[config.mk]
export PLATFORM = asap7
export DESIGN_NAME = cpu_bus_ctrl
export DESIGN_NICKNAME = d
export VERILOG_FILES = /design/src/rtl/cpu_bus_ctrl.sv
export SDC_FILE = /design/constraint.sdc
export NUM_CORES = 1
export LEC_CHECK = 0
export ABC_AREA = 1
export BUFFER_PORTS_ARGS = -buffer_cell BUFx2_ASAP7_75t_R
export CELL_PAD_IN_SITES_DETAIL_PLACEMENT = 1
export CELL_PAD_IN_SITES_GLOBAL_PLACEMENT = 1
export CORE_UTILIZATION = 30
export CORNER = WC
export DETAILED_ROUTE_END_ITERATION = 10
export PLACE_DENSITY = 0.65
export SETUP_SLACK_MARGIN = 5.0
export SYNTH_ARGS = -nofsm -noshare
export SYNTH_HDL_FRONTEND = slang
export SYNTH_SLANG_ARGS = --single-unit
[constraint.sdc]
# times in ps, capacitances in fF
create_clock -name clk -period 350 [get_ports clk]
set_input_delay 52.5 -clock clk [delete_from_list [all_inputs] [get_ports clk]]
set_output_delay 52.5 -clock clk [all_outputs]
set_load 5 [all_outputs]
[src/rtl/cpu_bus_ctrl.sv]
// CPU-side bus controller: turns the core's level-held request into one memory req/ack access.
// Optional access timeout is compiled in with CPU_BUS_CTRL_TIMEOUT_EN.
module cpu_bus_ctrl #(
    parameter int unsigned ADDR_WIDTH     = 16,
    parameter int unsigned DATA_WIDTH     = 8,
    parameter int unsigned MIN_WAIT       = 1,
    parameter int unsigned TIMEOUT_CYCLES = 64
) (
    input  logic                  clk,
    input  logic                  rst,
    input  logic                  enable,
    input  logic                  cpu_req,
    input  logic                  cpu_which,
    input  logic [ADDR_WIDTH-1:0] cpu_addr,
    input  logic [DATA_WIDTH-1:0] cpu_wdata,
    output logic [DATA_WIDTH-1:0] cpu_rdata,
    output logic                  cpu_ack,
    output logic                  cpu_err,
    output logic                  mem_req,
    output logic                  mem_we,
    output logic [ADDR_WIDTH-1:0] mem_addr,
    output logic [DATA_WIDTH-1:0] mem_wdata,
    input  logic [DATA_WIDTH-1:0] mem_rdata,
    input  logic                  mem_ack
);

    typedef enum logic [1:0] {StIdle, StAccess, StDone, StRecover} state_e;

    localparam logic [3:0] MinWait = 4'(MIN_WAIT);

    if (MIN_WAIT > 15 || TIMEOUT_CYCLES < 1) begin : g_bad_params
        $error("cpu_bus_ctrl: MIN_WAIT must be 0..15 and TIMEOUT_CYCLES at least 1");
    end

    state_e                state_q, state_d;
    logic [3:0]            wait_cnt_q, wait_cnt_d;
    logic                  mem_req_q, mem_req_d;
    logic                  mem_we_q, mem_we_d;
    logic [ADDR_WIDTH-1:0] mem_addr_q, mem_addr_d;
    logic [DATA_WIDTH-1:0] mem_wdata_q, mem_wdata_d;
    logic [DATA_WIDTH-1:0] cpu_rdata_q, cpu_rdata_d;
    logic                  cpu_ack_q, cpu_ack_d;
    logic                  ack_ok;

`ifdef CPU_BUS_CTRL_TIMEOUT_EN
    localparam int unsigned TmoW = $clog2(TIMEOUT_CYCLES + 1);
    localparam logic [TmoW-1:0] TmoLast = TmoW'(TIMEOUT_CYCLES - 1);

    logic [TmoW-1:0] tmo_cnt_q, tmo_cnt_d;
    logic            cpu_err_q, cpu_err_d;
`endif

    always_ff @(posedge clk) begin
        if (rst) begin
            state_q     <= StIdle;
            wait_cnt_q  <= '0;
            mem_req_q   <= 1'b0;
            mem_we_q    <= 1'b0;
            mem_addr_q  <= '0;
            mem_wdata_q <= '0;
            cpu_rdata_q <= '0;
            cpu_ack_q   <= 1'b0;
`ifdef CPU_BUS_CTRL_TIMEOUT_EN
            tmo_cnt_q   <= '0;
            cpu_err_q   <= 1'b0;
`endif
        end else if (enable) begin
            state_q     <= state_d;
            wait_cnt_q  <= wait_cnt_d;
            mem_req_q   <= mem_req_d;
            mem_we_q    <= mem_we_d;
            mem_addr_q  <= mem_addr_d;
            mem_wdata_q <= mem_wdata_d;
            cpu_rdata_q <= cpu_rdata_d;
            cpu_ack_q   <= cpu_ack_d;
`ifdef CPU_BUS_CTRL_TIMEOUT_EN
            tmo_cnt_q   <= tmo_cnt_d;
            cpu_err_q   <= cpu_err_d;
`endif
        end
    end

    // Ack counts only once mem_req has been up for MIN_WAIT cycles.
    assign ack_ok = mem_ack && (wait_cnt_q >= MinWait);

    always_comb begin
        state_d     = state_q;
        wait_cnt_d  = wait_cnt_q;
        mem_req_d   = mem_req_q;
        mem_we_d    = mem_we_q;
        mem_addr_d  = mem_addr_q;
        mem_wdata_d = mem_wdata_q;
        cpu_rdata_d = cpu_rdata_q;
        cpu_ack_d   = 1'b0;
`ifdef CPU_BUS_CTRL_TIMEOUT_EN
        tmo_cnt_d   = tmo_cnt_q;
        cpu_err_d   = 1'b0;
`endif

        unique case (state_q)
            StIdle: begin
                if (cpu_req) begin
                    mem_we_d    = cpu_which;
                    mem_addr_d  = cpu_addr;
                    mem_wdata_d = cpu_wdata;
                    mem_req_d   = 1'b1;
                    wait_cnt_d  = '0;
`ifdef CPU_BUS_CTRL_TIMEOUT_EN
                    tmo_cnt_d   = '0;
`endif
                    state_d     = StAccess;
                end
            end
            StAccess: begin
                if (wait_cnt_q != 4'd15) begin
                    wait_cnt_d = wait_cnt_q + 4'd1;
                end
                if (ack_ok) begin
                    mem_req_d = 1'b0;
                    if (!mem_we_q) begin
                        cpu_rdata_d = mem_rdata;
                    end
                    cpu_ack_d = 1'b1;
                    state_d   = StDone;
`ifdef CPU_BUS_CTRL_TIMEOUT_EN
                end else if (tmo_cnt_q == TmoLast) begin
                    // Abort with open-bus data so the core never stalls forever.
                    mem_req_d   = 1'b0;
                    cpu_rdata_d = '1;
                    cpu_ack_d   = 1'b1;
                    cpu_err_d   = 1'b1;
                    state_d     = StDone;
                end else begin
                    tmo_cnt_d = tmo_cnt_q + 1'b1;
`endif
                end
            end
            StDone: begin
                state_d = StRecover;
            end
            StRecover: begin
                // Dead cycle lets the core's registered request drop after cpu_ack.
                state_d = StIdle;
            end
            default: begin
                state_d = StIdle;
            end
        endcase
    end

    assign cpu_rdata = cpu_rdata_q;
    assign cpu_ack   = cpu_ack_q;
    assign mem_req   = mem_req_q;
    assign mem_we    = mem_we_q;
    assign mem_addr  = mem_addr_q;
    assign mem_wdata = mem_wdata_q;
`ifdef CPU_BUS_CTRL_TIMEOUT_EN
    assign cpu_err   = cpu_err_q;
`else
    assign cpu_err   = 1'b0;
`endif

endmodule

Word-level counts from Yosys, hierarchy flattened
Index checks and enable logic that the tools add are counted.
Widths: inputs -> output; s select.
{"block": "classes", "n_div": 0, "n_mux": 11, "shifts": 0, "multipliers": 0, "n_reduce_logical": 8, "n_lt_le_gt_ge": 1, "add_sub_neg": 1, "eq_ne": 7, "n_bitwise": 1}
{"op": "$reduce_and 4->1", "n": 3}
{"op": "$mux 4", "n": 2}
{"op": "$pmux 2 s4", "n": 1}
{"op": "$pmux 4 s2", "n": 1}
{"op": "$ne 2x2->1 const B", "n": 3}
{"op": "$reduce_and 3->1", "n": 2}
{"op": "$add 4x1->4 const B", "n": 1}
{"op": "$eq 2x2->1 const B", "n": 2}
{"op": "$ge 4x1->1 const B", "n": 1}
{"op": "$mux 1", "n": 4}
{"op": "$mux 2", "n": 2}
{"op": "$ne 4x4->1 const B", "n": 1}
{"op": "$eq 2x1->1 const B", "n": 1}
{"op": "$logic_not 2->1", "n": 1}
{"op": "$pmux 1 s2", "n": 1}
{"op": "$reduce_bool 2->1", "n": 1}
{"op": "$logic_and 1x1->1", "n": 1}
{"op": "$not 1->1", "n": 1}
{"block": "totals", "rom_bits": 0, "input_bits": 38, "register_bits": 41, "ram_bits": 0, "mem_count": 0, "latch_bits": 0}

Longest topological paths before layout
Gate-level depths: netlist (run 1).
{"block": "depth", "depth_word": 4, "depth_mapped": 6, "mapped_depth_nobuf": 6}

Worst setup path before layout (run 1)
Ideal clock, no wire load.
{"block": "synth_timing", "kind": "reg-to-reg", "start": "register state_q[0]", "end": "register mem_addr_q[1] (netlist: mem_addr[1])", "stages_incl_launch_ff": 7, "required_ps": 321.8, "setup_ps": 28.2, "synth_period_minus_slack_ps": 297.2, "t_arrival_ps": 269.0, "path_slack_ps": 52.8, "cell_sequence": "DFFHQNx1 > BUFx6f > NAND2x2 > NOR2x2 > INVx3 > BUFx6f > OA21x2"}
{"block": "synth_via", "elab_chain_cells": 2}
{"element": "start: declaration", "line_no": "35", "text": "state_e state_q, state_d;"}
{"element": "start signal: assignment", "line_no": "55", "text": "state_q <= StIdle;"}
{"element": "start signal: assignment", "line_no": "68", "text": "state_q <= state_d;"}
{"element": "$logic_not 2->1", "line_no": "100", "text": "unique case (state_q)"}
{"element": "$reduce_and 3->1 (no line)"}
{"element": "end signal: assignment", "line_no": "72", "text": "mem_addr_q <= mem_addr_d;"}
{"element": "end: declaration", "line_no": "39", "text": "logic [ADDR_WIDTH-1:0] mem_addr_q, mem_addr_d;"}
No other way between the ends.
A chain may end at the register's enable or synchronous reset.

Final worst setup path (run 1)
{"block": "layout_timing", "start": "register state_q[0]", "end": "register wait_cnt_q[1]"}
{"block": "layout_via", "elab_chain_cells": 3}
{"element": "$eq 2x1->1 or $logic_not 2->1 (tied branches)", "line_no": "100"}
{"element": "$ne 2x2->1 (no line) or $reduce_bool 2->1 (tied branches)"}
{"element": "$reduce_and 4->1 (no line)"}
{"element": "end signal: assignment", "line_no": "69", "text": "wait_cnt_q <= wait_cnt_d;"}
{"element": "end: declaration", "line_no": "36", "text": "logic [3:0] wait_cnt_q, wait_cnt_d;"}
Parallel ways exist; a longest one is shown, timed or not.

==> flow_summary.json, run 1 <==
{
  "io_buffer_count": 72,
  "power.total_uw": 239.0,
  "final_cell_mix": "BUFx2, OA21x2, INVx1, DFFHQNx1, OAI21x1",
  "fp.dieW_um": 11.74,
  "fin_skew_ps": 10.17,
  "synth-seq-cells": 41,
  "worstPathCellList": "BUFx2, AOI211x1, NAND2x2, AND2x2, NOR2x1",
  "viasPerCell": 5.331,
  "wl_um": 616,
  "path_clk_slew_ps": 63,
  "grt-ovfl-total": 0,
  "cp.required_ps": 409,
  "grt_max_degree": 30,
  "slew_violations": 0,
  "setup_violations": 0,
  "slowest_stage": "DFFHQNx1",
  "dr.pass1.iters": 2,
  "synth_cells": 219,
  "fp-row-count": 35,
  "drc": 0,
  "critical-path-max-stage-delay_ps": 118,
  "core_um2": 91.34,
  "max-slew-margin-rel_pct": 46.59,
  "rsz0062_at_grt": "no",
  "layout_commonest_cell": "BUFx2",
  "vias": 2127,
  "peakVddDrop_mv": 1.607,
  "wl_per_cell_um": 1.544,
  "fin_crit_ps": 332.2,
  "nFillCells": 617,
  "area_growth_pct": 35.02,
  "io_pins": 74,
  "start_util_pct": 31.17,
  "dr.first_iter.drc_count": 4,
  "nets": 366,
  "fmax_mhz": 3010,
  "hold_class": "in -> reg",
  "cp_num_buf_inv": 1,
  "num_antenna_cells": 0,
  "synth_warnings": 1,
  "ys_seq_area_share_pct": 41.99,
  "p_leak_uw": 0.4851,
  "cts-root-buf": "BUFx2",
  "gp_congestion": 0.5087,
  "hold_viol_final": 0,
  "clockBufferDepth": 2,
  "critical_path.max_fanout": 5,
  "grt_pass1_vias": 2202,
  "power_density_nw_per_um2": 6217,
  "status": "finished, final reports clean",
  "cts_max_level": 2,
  "critPathArrivalTime_ps": 391,
  "postSynthAreaPerCell_um2": 0.1300,
  "cts_tree": "done",
  "tns_ps": 0,
  "ant_nets": 0,
  "cts_buffers": 5,
  "die_h_um": 11.74,
  "grt_pass1_wl_um": 993,
  "dp_hpwl_um": 435.8,
  "syn-num-nets": 257,
  "design.die.area_um2": 137.9,
  "maxCapViolations": 0,
  "min_period_over_period_pct": 94.91,
  "syn_area_um2": 28.48,
  "synth_cell_types": 22,
  "grtUsageTotal_pct": 5.621,
  "critical_path_class": "reg -> reg",
  "worst_setup_path_start_kind": "flop",
  "cp_top_family": "flip-flops",
  "clock-sinks": 41,
  "clk_latency_ps": 84,
  "worstMarginPinSlew_ps": 170.9,
  "critPathCaptureType": "flop",
  "drive_above_1_share_pct": 59.57
}
## registers in the layout, indices dropped and copies added, names as in the netlist
register and count:
cpu_rdata 8, cpu_ack 1, state_q 2, mem_wdata 8, mem_we 1, mem_addr 16, mem_req 1, wait_cnt_q 4
## worst paths after layout
path	startpoint	endpoint	slack, ps	depth (start not counted)
hold / removal	enable	state_q[1]	14	3
hold reg to reg	cpu_rdata[4]	cpu_rdata[4]	92	3
setup / recovery	state_q[0]	wait_cnt_q[1]	18	5
setup reg to reg	state_q[0]	wait_cnt_q[1]	18	5
## area by class of cell
type	instances	area (um2)	area share, %
Clock inverter	2	0.1750	0.4551
Timing Repair Buffer	113	8.442	21.96
Multi-Input combinational cell	119	13.15	34.21
Clock buffer	6	0.4374	1.138
Inverter	47	2.202	5.726
Tap cell	70	2.041	5.309
Tie cell	1	0.04374	0.1138
Sequential cell	41	11.96	31.10
## repair_timing
action | 4_1_cts | 5_1_grt
hold buffers | 31 | 2
setup buffers | 2 | 3
cloned | 0 | 1
pin swaps | 1 | 3
setup endpoints to repair | 12 | 28
endpoints found under the hold margin | 31 | 2
gates resized for setup | 1 | 4
## cells in the mapped netlist
cell | n | area [um2]
OAI21x1 | 14 | 1.633
AND3x1 | 1 | 0.08748
INVx1 | 41 | 1.793
BUFx4f | 1 | 0.1166
OR2x4 | 1 | 0.1166
TIELOx1 | 1 | 0.04374
BUFx5 | 1 | 0.1166
BUFx6f | 5 | 0.7290
DFFHQNx1 | 41 | 11.96
NOR2x1 | 6 | 0.5249
INVx2 | 4 | 0.2333
AOI21x1 | 12 | 1.400
AOI211x1 | 2 | 0.3499
AND2x2 | 7 | 0.6124
BUFx2 | 3 | 0.2187
NAND3x1 | 8 | 1.283
NOR2x2 | 3 | 0.4374
INVx3 | 2 | 0.1458
BUFx3 | 2 | 0.1750
NAND2x1 | 8 | 0.6998
NAND2x2 | 2 | 0.2916
OA21x2 | 54 | 5.511
## power by group
part	internal [uW]	leakage, uW	switching [uW]
Clock	16.3	0.00849	38.0
Sequential	117	0.109	2.59
Combinational	29.6	0.367	34.9
Total	163	0.485	75.5
## worst register-to-register path, stage delays in order (launching register included)
cell and delay [ps]:
DFFHQNx1 118, BUFx2 47, AOI211x1 50, NAND2x2 36, AND2x2 41, NOR2x1 17
## logic make-up after synthesis
group	synth area share (%)
other cells	0.1536
buf+inv	12.39
flops	41.99
simple gates	14.23
compound gates	31.23
## stage by stage
step	util [%]	worst slack, ps	cell area, um2	hold slack, ps	cells
6_report	42.09	17.80	38.45	14.07	399
5_1_grt	42.09	2.777	38.45	9.688	399
4_1_cts	41.37	5.025	37.79	1.593	393
3_5_place_dp	38.00	11.24	34.72	93.99	352
3_3_place_gp	38.00	13.81	34.72	92.59	352
2_1_floorplan	-	52.79	28.47	66.62	219
## layer usage
metal | wire length [um] | share of wire, % | GRT usage, % | vias up
M1 | - | - | - | 907
M3 | 267 | 43 | 10.64 | 110
M6 | 0 | 0 | 0 | 0
M5 | 34 | 5.5 | 2.390 | 0
M4 | 68 | 11 | 3.186 | 39
M2 | 245 | 40 | 11.47 | 1071
M7 | 0 | 0 | 0 | -
Note: power is estimated with default switching activity, not from simulation.
==> run 2: changes to the inputs <==
--- a/config.mk
+++ b/config.mk
@@ -9,10 +9,11 @@
 export BUFFER_PORTS_ARGS = -buffer_cell BUFx2_ASAP7_75t_R
 export CELL_PAD_IN_SITES_DETAIL_PLACEMENT = 1
 export CELL_PAD_IN_SITES_GLOBAL_PLACEMENT = 1
-export CORE_UTILIZATION = 30
+export CORE_UTILIZATION = 39
 export CORNER = WC
 export DETAILED_ROUTE_END_ITERATION = 10
-export PLACE_DENSITY = 0.65
+export PLACE_DENSITY = 0.81
+export RECOVER_POWER = 25
 export SETUP_SLACK_MARGIN = 5.0
 export SYNTH_ARGS = -nofsm -noshare
 export SYNTH_HDL_FRONTEND = slang
==> run 2 against run 1 <==
Net effect: cell area down 1.3%; die area down 19%; clock skew down 0.72 ps; count of clock-buffer cells in the layout up 1; sequential power about the same; fmax up 0.60%; flip-flop and latch count unchanged; wire length down 2.6%; hold slack better by 0.78 ps; highest routed layer unchanged.
==> flow_summary.json, run 2 (synthesized netlist as in run 1, its figures left out) <==
{
  "status": "finished, final reports clean",
  "final_cells": 386,
  "clk_latency_ps": 82,
  "hold_depth": 3,
  "hold_class": "in -> reg",
  "path_clk_slew_ps": 60,
  "p_clk_share_pct": 29.3,
  "power_density_nw_per_um2": 6814,
  "worst_setup_path_start_kind": "flop",
  "hold_path_end": "state_q[1]",
  "dr.pass1.iters": 2,
  "area_growth_pct": 33.28,
  "io_pins": 74,
  "rsz0062_at_grt": "yes",
  "nFillCells": 527,
  "pwr-share-comb_pct": 24.4,
  "largest_reg_flops": 16,
  "grtUsageTotal_pct": 6.852,
  "critPathCaptureType": "flop",
  "cts_buffers": 5,
  "cts-root-buf": "BUFx2",
  "grt-ovfl-total": 0,
  "num_antenna_cells": 0,
  "worstMarginPinSlew_ps": 175.9,
  "grt_max_degree": 30,
  "dp_cells": 345,
  "multiInputGateArea_um2": 12.95,
  "cp.required_ps": 408,
  "clock-sinks": 41,
  "cts_max_level": 2,
  "wl_per_cell_um": 1.554,
  "maxCapViolations": 0,
  "r2r-start": "state_q[0]",
  "vias": 2141,
  "fp-row-count": 31,
  "peakVddDrop_mv": 1.806,
  "design.die.area_um2": 111.2,
  "dr.first_iter.drc_count": 22,
  "r2r-end": "cpu_rdata[6]",
  "post_cts_resized": 0,
  "critical_path_class": "reg -> reg",
  "wl_um": 600,
  "io_buffer_count": 72,
  "viasPerCell": 5.547,
  "gp_congestion": 0.5178,
  "layout_commonest_cell": "BUFx2",
  "cts_setup_buffers": 0,
  "drc": 0,
  "critPathArrivalTime_ps": 388,
  "slew_violations": 0,
  "p_leak_uw": 0.4813,
  "pwr-share-seq_pct": 46.3,
  "setup_violations": 0,
  "p_int_uw": 184.6,
  "fin_crit_ps": 330.2,
  "nets": 361,
  "p_sw_share_pct": 28.43,
  "min_period_over_period_pct": 94.35,
  "start_util_pct": 40.13,
  "fp.dieW_um": 10.54,
  "grt_pass1_wl_um": 986,
  "fmax_mhz": 3028,
  "grt_pass1_vias": 2193,
  "final_cell_mix": "BUFx2, OA21x2, INVx1, DFFHQNx1, OAI21x1",
  "switching_power_uw": 73.51,
  "core_um2": 70.96,
  "rrSetupSlack_ps": 20,
  "hold_slack_ps": 14.84,
  "critical_path.max_fanout": 8,
  "max-slew-margin-rel_pct": 45.02,
  "fin_skew_ps": 9.450,
  "dp_hpwl_um": 430.6,
  "hold_viol_final": 0,
  "hold_start": "enable",
  "worstRegToRegCells": 5,
  "clockBufferDepth": 2,
  "tns_ps": 0,
  "die_h_um": 10.54,
  "cts_tree": "done",
  "register_area_um2": 11.96,
  "ant_nets": 0,
  "drive_above_1_share_pct": 58.64
}
-- run 2: cell types whose count changed in the layout (fill, tap and decap cells not counted), sizes merged --
cell / change
BUF: -3
NOR2: -1
INV: -1
-- run 2: how the worst max path moves through the flow --
| stage | start | endpoint | cells after the start | slack, ps |
|---|---|---|---|---|
| detailed placement | state_q[0] | cpu_ack | 5 | 29 |
| CTS | state_q[0] | cpu_ack | 5 | 17 |
| global placement | state_q[0] | cpu_ack | 5 | 35 |
| global route | state_q[0] | cpu_rdata[6] | 5 | 5 |
| floorplan | state_q[0] | mem_addr[1] | 6 | 53 |
| finish | state_q[0] | cpu_rdata[6] | 5 | 20 |
-- run 2: area by class of cell --
type | instances | area share (%)
clock buffers | 7 | 2.420
clock inverters | 1 | 0.1921
inverters | 47 | 5.724
multi-input cells | 118 | 34.11
flip-flops and latches | 41 | 31.50
well taps | 62 | 4.764
tie cells | 1 | 0.1153
repair buffers | 109 | 21.17
-- run 2: power groups by stage --
stage	registers, uW	logic, uW	clock network, uW
after global routing	120	66.1	80.1
after detailed placement	124	58.4	0
final	120	63.0	75.8
after floorplan	124	45.4	0
after global placement	124	58.1	0
after CTS	120	62.2	76.8
-- run 2: layer usage --
| layer | GRT usage [%] | vias up | routed length [um] |
|---|---|---|---|
| M1 | - | 896 | - |
| M2 | 13.32 | 1098 | 229 |
| M3 | 13.65 | 111 | 281 |
| M4 | 4.199 | 36 | 62 |
| M5 | 2.318 | 0 | 26 |
| M6 | 0 | 0 | 0 |
| M7 | 0 | - | 0 |
-- run 2: per-stage QoR --
stage / worst slack [ps] / util (%) / power [uW] / area, um2
2_1_floorplan: 52.79 / - / 169.3 / 28.47
3_3_place_gp: 34.85 / 48.70 / 182.4 / 34.55
3_5_place_dp: 28.81 / 48.70 / 182.8 / 34.55
4_1_cts: 17.44 / 52.66 / 258.8 / 37.37
5_1_grt: 4.824 / 53.48 / 266.4 / 37.95
6_report: 19.77 / 53.48 / 258.6 / 37.95
-- run 2: worst max-delay path: stages, from the launching register on --
cell and delay [ps]:
DFFHQNx1 109, BUFx3 43, NOR2x2 25, NAND2x1 73, OAI21x1 35, AOI21x1 22
-- run 2: timing repair --
action                                  4_1_cts  5_1_grt
hold buffers                                 25        8
endpoints found under the hold margin        25        8
endpoints found under the setup margin        0        1
==> run 3: changes to the inputs <==
--- a/config.mk
+++ b/config.mk
@@ -9,10 +9,10 @@
 export BUFFER_PORTS_ARGS = -buffer_cell BUFx2_ASAP7_75t_R
 export CELL_PAD_IN_SITES_DETAIL_PLACEMENT = 1
 export CELL_PAD_IN_SITES_GLOBAL_PLACEMENT = 1
-export CORE_UTILIZATION = 39
+export CORE_UTILIZATION = 42
 export CORNER = WC
 export DETAILED_ROUTE_END_ITERATION = 10
-export PLACE_DENSITY = 0.81
+export PLACE_DENSITY = 0.86
 export RECOVER_POWER = 25
 export SETUP_SLACK_MARGIN = 5.0
 export SYNTH_ARGS = -nofsm -noshare
==> constraint.sdc (replaced) <==
# times in ps, capacitances in fF
create_clock -name clk -period 410 [get_ports clk]
set_input_delay 61.5 -clock clk [delete_from_list [all_inputs] [get_ports clk]]
set_output_delay 61.5 -clock clk [all_outputs]
set_load 5 [all_outputs]
==> run 3 against run 2 <==
Net effect: critical path depth is the same; global-route usage is 0.10 points higher; utilization increased by 2.8 points; first-iteration DRC count rose by 55%; combinational power decreased by 17%; critical endpoint unchanged; highest routed layer unchanged.
==> flow_summary.json, run 3 (synthesized netlist as in run 1, its figures left out) <==
{
  "p_sw_share_pct": 27.10,
  "nFillCells": 502,
  "fp.dieW_um": 10.23,
  "fin_skew_ps": 8.584,
  "area_growth_pct": 30.46,
  "pwr-share-seq_pct": 44.3,
  "grt_pass1_vias": 2108,
  "fin_crit_ps": 340.9,
  "rsz0062_at_grt": "no",
  "slowest_stage": "DFFHQNx1",
  "nets": 348,
  "core_um2": 66.05,
  "clockBufferDepth": 2,
  "clk_latency_ps": 82,
  "wl_per_cell_um": 1.633,
  "num_antenna_cells": 0,
  "layout_commonest_cell": "BUFx2",
  "vias": 2094,
  "cts_buffers": 5,
  "critical_path_class": "reg -> reg",
  "io_buffer_count": 72,
  "critical_path.max_fanout": 8,
  "design.die.area_um2": 104.7,
  "p_leak_uw": 0.4739,
  "post_cts_resized": 0,
  "grtUsageTotal_pct": 6.953,
  "p_clk_share_pct": 33.1,
  "grt-ovfl-total": 0,
  "cts_max_level": 2,
  "min_period_over_period_pct": 83.15,
  "drive_above_1_share_pct": 56.91,
  "fp-row-count": 30,
  "dr.first_iter.drc_count": 34,
  "setup_violations": 0,
  "wl_um": 606,
  "cts_setup_buffers": 0,
  "cts_tree": "done",
  "viasPerCell": 5.644,
  "fin_ws_ps": 69.09,
  "place_ws_ps": 78.37,
  "drc": 0,
  "clock-sinks": 41,
  "max-slew-margin-rel_pct": 47.59,
  "gp_congestion": 0.5296,
  "fmax_mhz": 2933,
  "wl_m2_um": 221,
  "slew_violations": 0,
  "critPathArrivalTime_ps": 400,
  "status": "finished, final reports clean",
  "grt_pass1_wl_um": 915,
  "dr.pass1.iters": 2,
  "die_h_um": 10.23,
  "worstMarginPinSlew_ps": 167.7,
  "hold_slack_ps": 7.444,
  "maxCapViolations": 0,
  "worstPathCellList": "BUFx2, NOR2x2, NAND2x1, OAI21x1, AOI21x1",
  "pwr-share-comb_pct": 22.6,
  "path_clk_slew_ps": 58,
  "tns_ps": 0,
  "multiInputGateArea_um2": 12.95,
  "power_density_nw_per_um2": 6218,
  "hold_viol_final": 0,
  "cts-root-buf": "BUFx2",
  "register_area_um2": 11.96,
  "hold_class": "in -> reg",
  "critical-path-max-stage-delay_ps": 102,
  "final_cell_mix": "BUFx2, OA21x2, INVx1, DFFHQNx1, OAI21x1",
  "wl_m4_um": 63,
  "grt_max_degree": 30,
  "io_pins": 74,
  "peakVddDrop_mv": 2.087,
  "wl_m3_um": 283,
  "cts_hold_buf": 0,
  "critPathCaptureType": "flop",
  "dp_hpwl_um": 436.1,
  "start_util_pct": 43.11,
  "worst_setup_path_start_kind": "flop",
  "switching_power_uw": 62.61,
  "ant_nets": 0,
  "largest_reg_flops": 16,
  "p_int_uw": 167.9,
  "cp.required_ps": 469
}
-- run 3: changes by cell type in the layout (fill, tap and decap cells not counted), sizes merged --
cell  change
INV       -1
BUF      -12
-- run 3: worst max-delay path: cells and delay by family (launching register included) --
family / cells / cell delay (ps)
flops: 1 / 102
buf+inv: 1 / 54
simple gates: 2 / 106
compound gates: 2 / 55
-- run 3: power groups by stage --
stage / Sequential, uW / Combinational, uW / Clock [uW]
2_1_floorplan: 106 / 38.8 / 0
3_3_place_gp: 106 / 49.4 / 0
3_5_place_dp: 106 / 49.7 / 0
4_1_cts: 102 / 49.9 / 77.3
5_1_grt: 103 / 54.7 / 80.2
6_report: 102 / 52.3 / 76.4
-- run 3: final timing paths --
path,startpoint,to,slack [ps],depth (start not counted)
hold / removal,cpu_addr[15],mem_addr[15],7,2
setup reg to reg,state_q[0],cpu_rdata[6],69,5
hold reg to reg,cpu_rdata[1],cpu_rdata[1],92,3
setup / recovery,state_q[0],cpu_rdata[6],69,5
-- run 3: layout make-up --
cell class	count	area share, %
multi-input cells	118	34.85
flip-flops and latches	41	32.18
repair buffers	96	19.03
inverters	47	5.848
well taps	60	4.710
clock buffers	8	3.257
tie cells	1	0.1177
-- run 3: routing by layer --
metal | up-vias | global-route usage (%) | part of all wire, %
M1 | 870 | - | -
M2 | 1090 | 12.62 | 36
M3 | 98 | 13.77 | 47
M4 | 36 | 4.968 | 10
M5 | 0 | 2.794 | 6.3
M6 | 0 | 0 | 0
M7 | - | 0 | 0
-- run 3: stage by stage --
stage	total power, uW	util, %	area [um2]	instances
3_5_place_dp	155.9	52.10	34.41	342
5_1_grt	237.5	56.25	37.15	371
3_3_place_gp	155.4	52.10	34.41	342
6_report	231.0	56.25	37.15	371
2_1_floorplan	144.6	-	28.47	219
4_1_cts	229.5	53.93	35.62	350
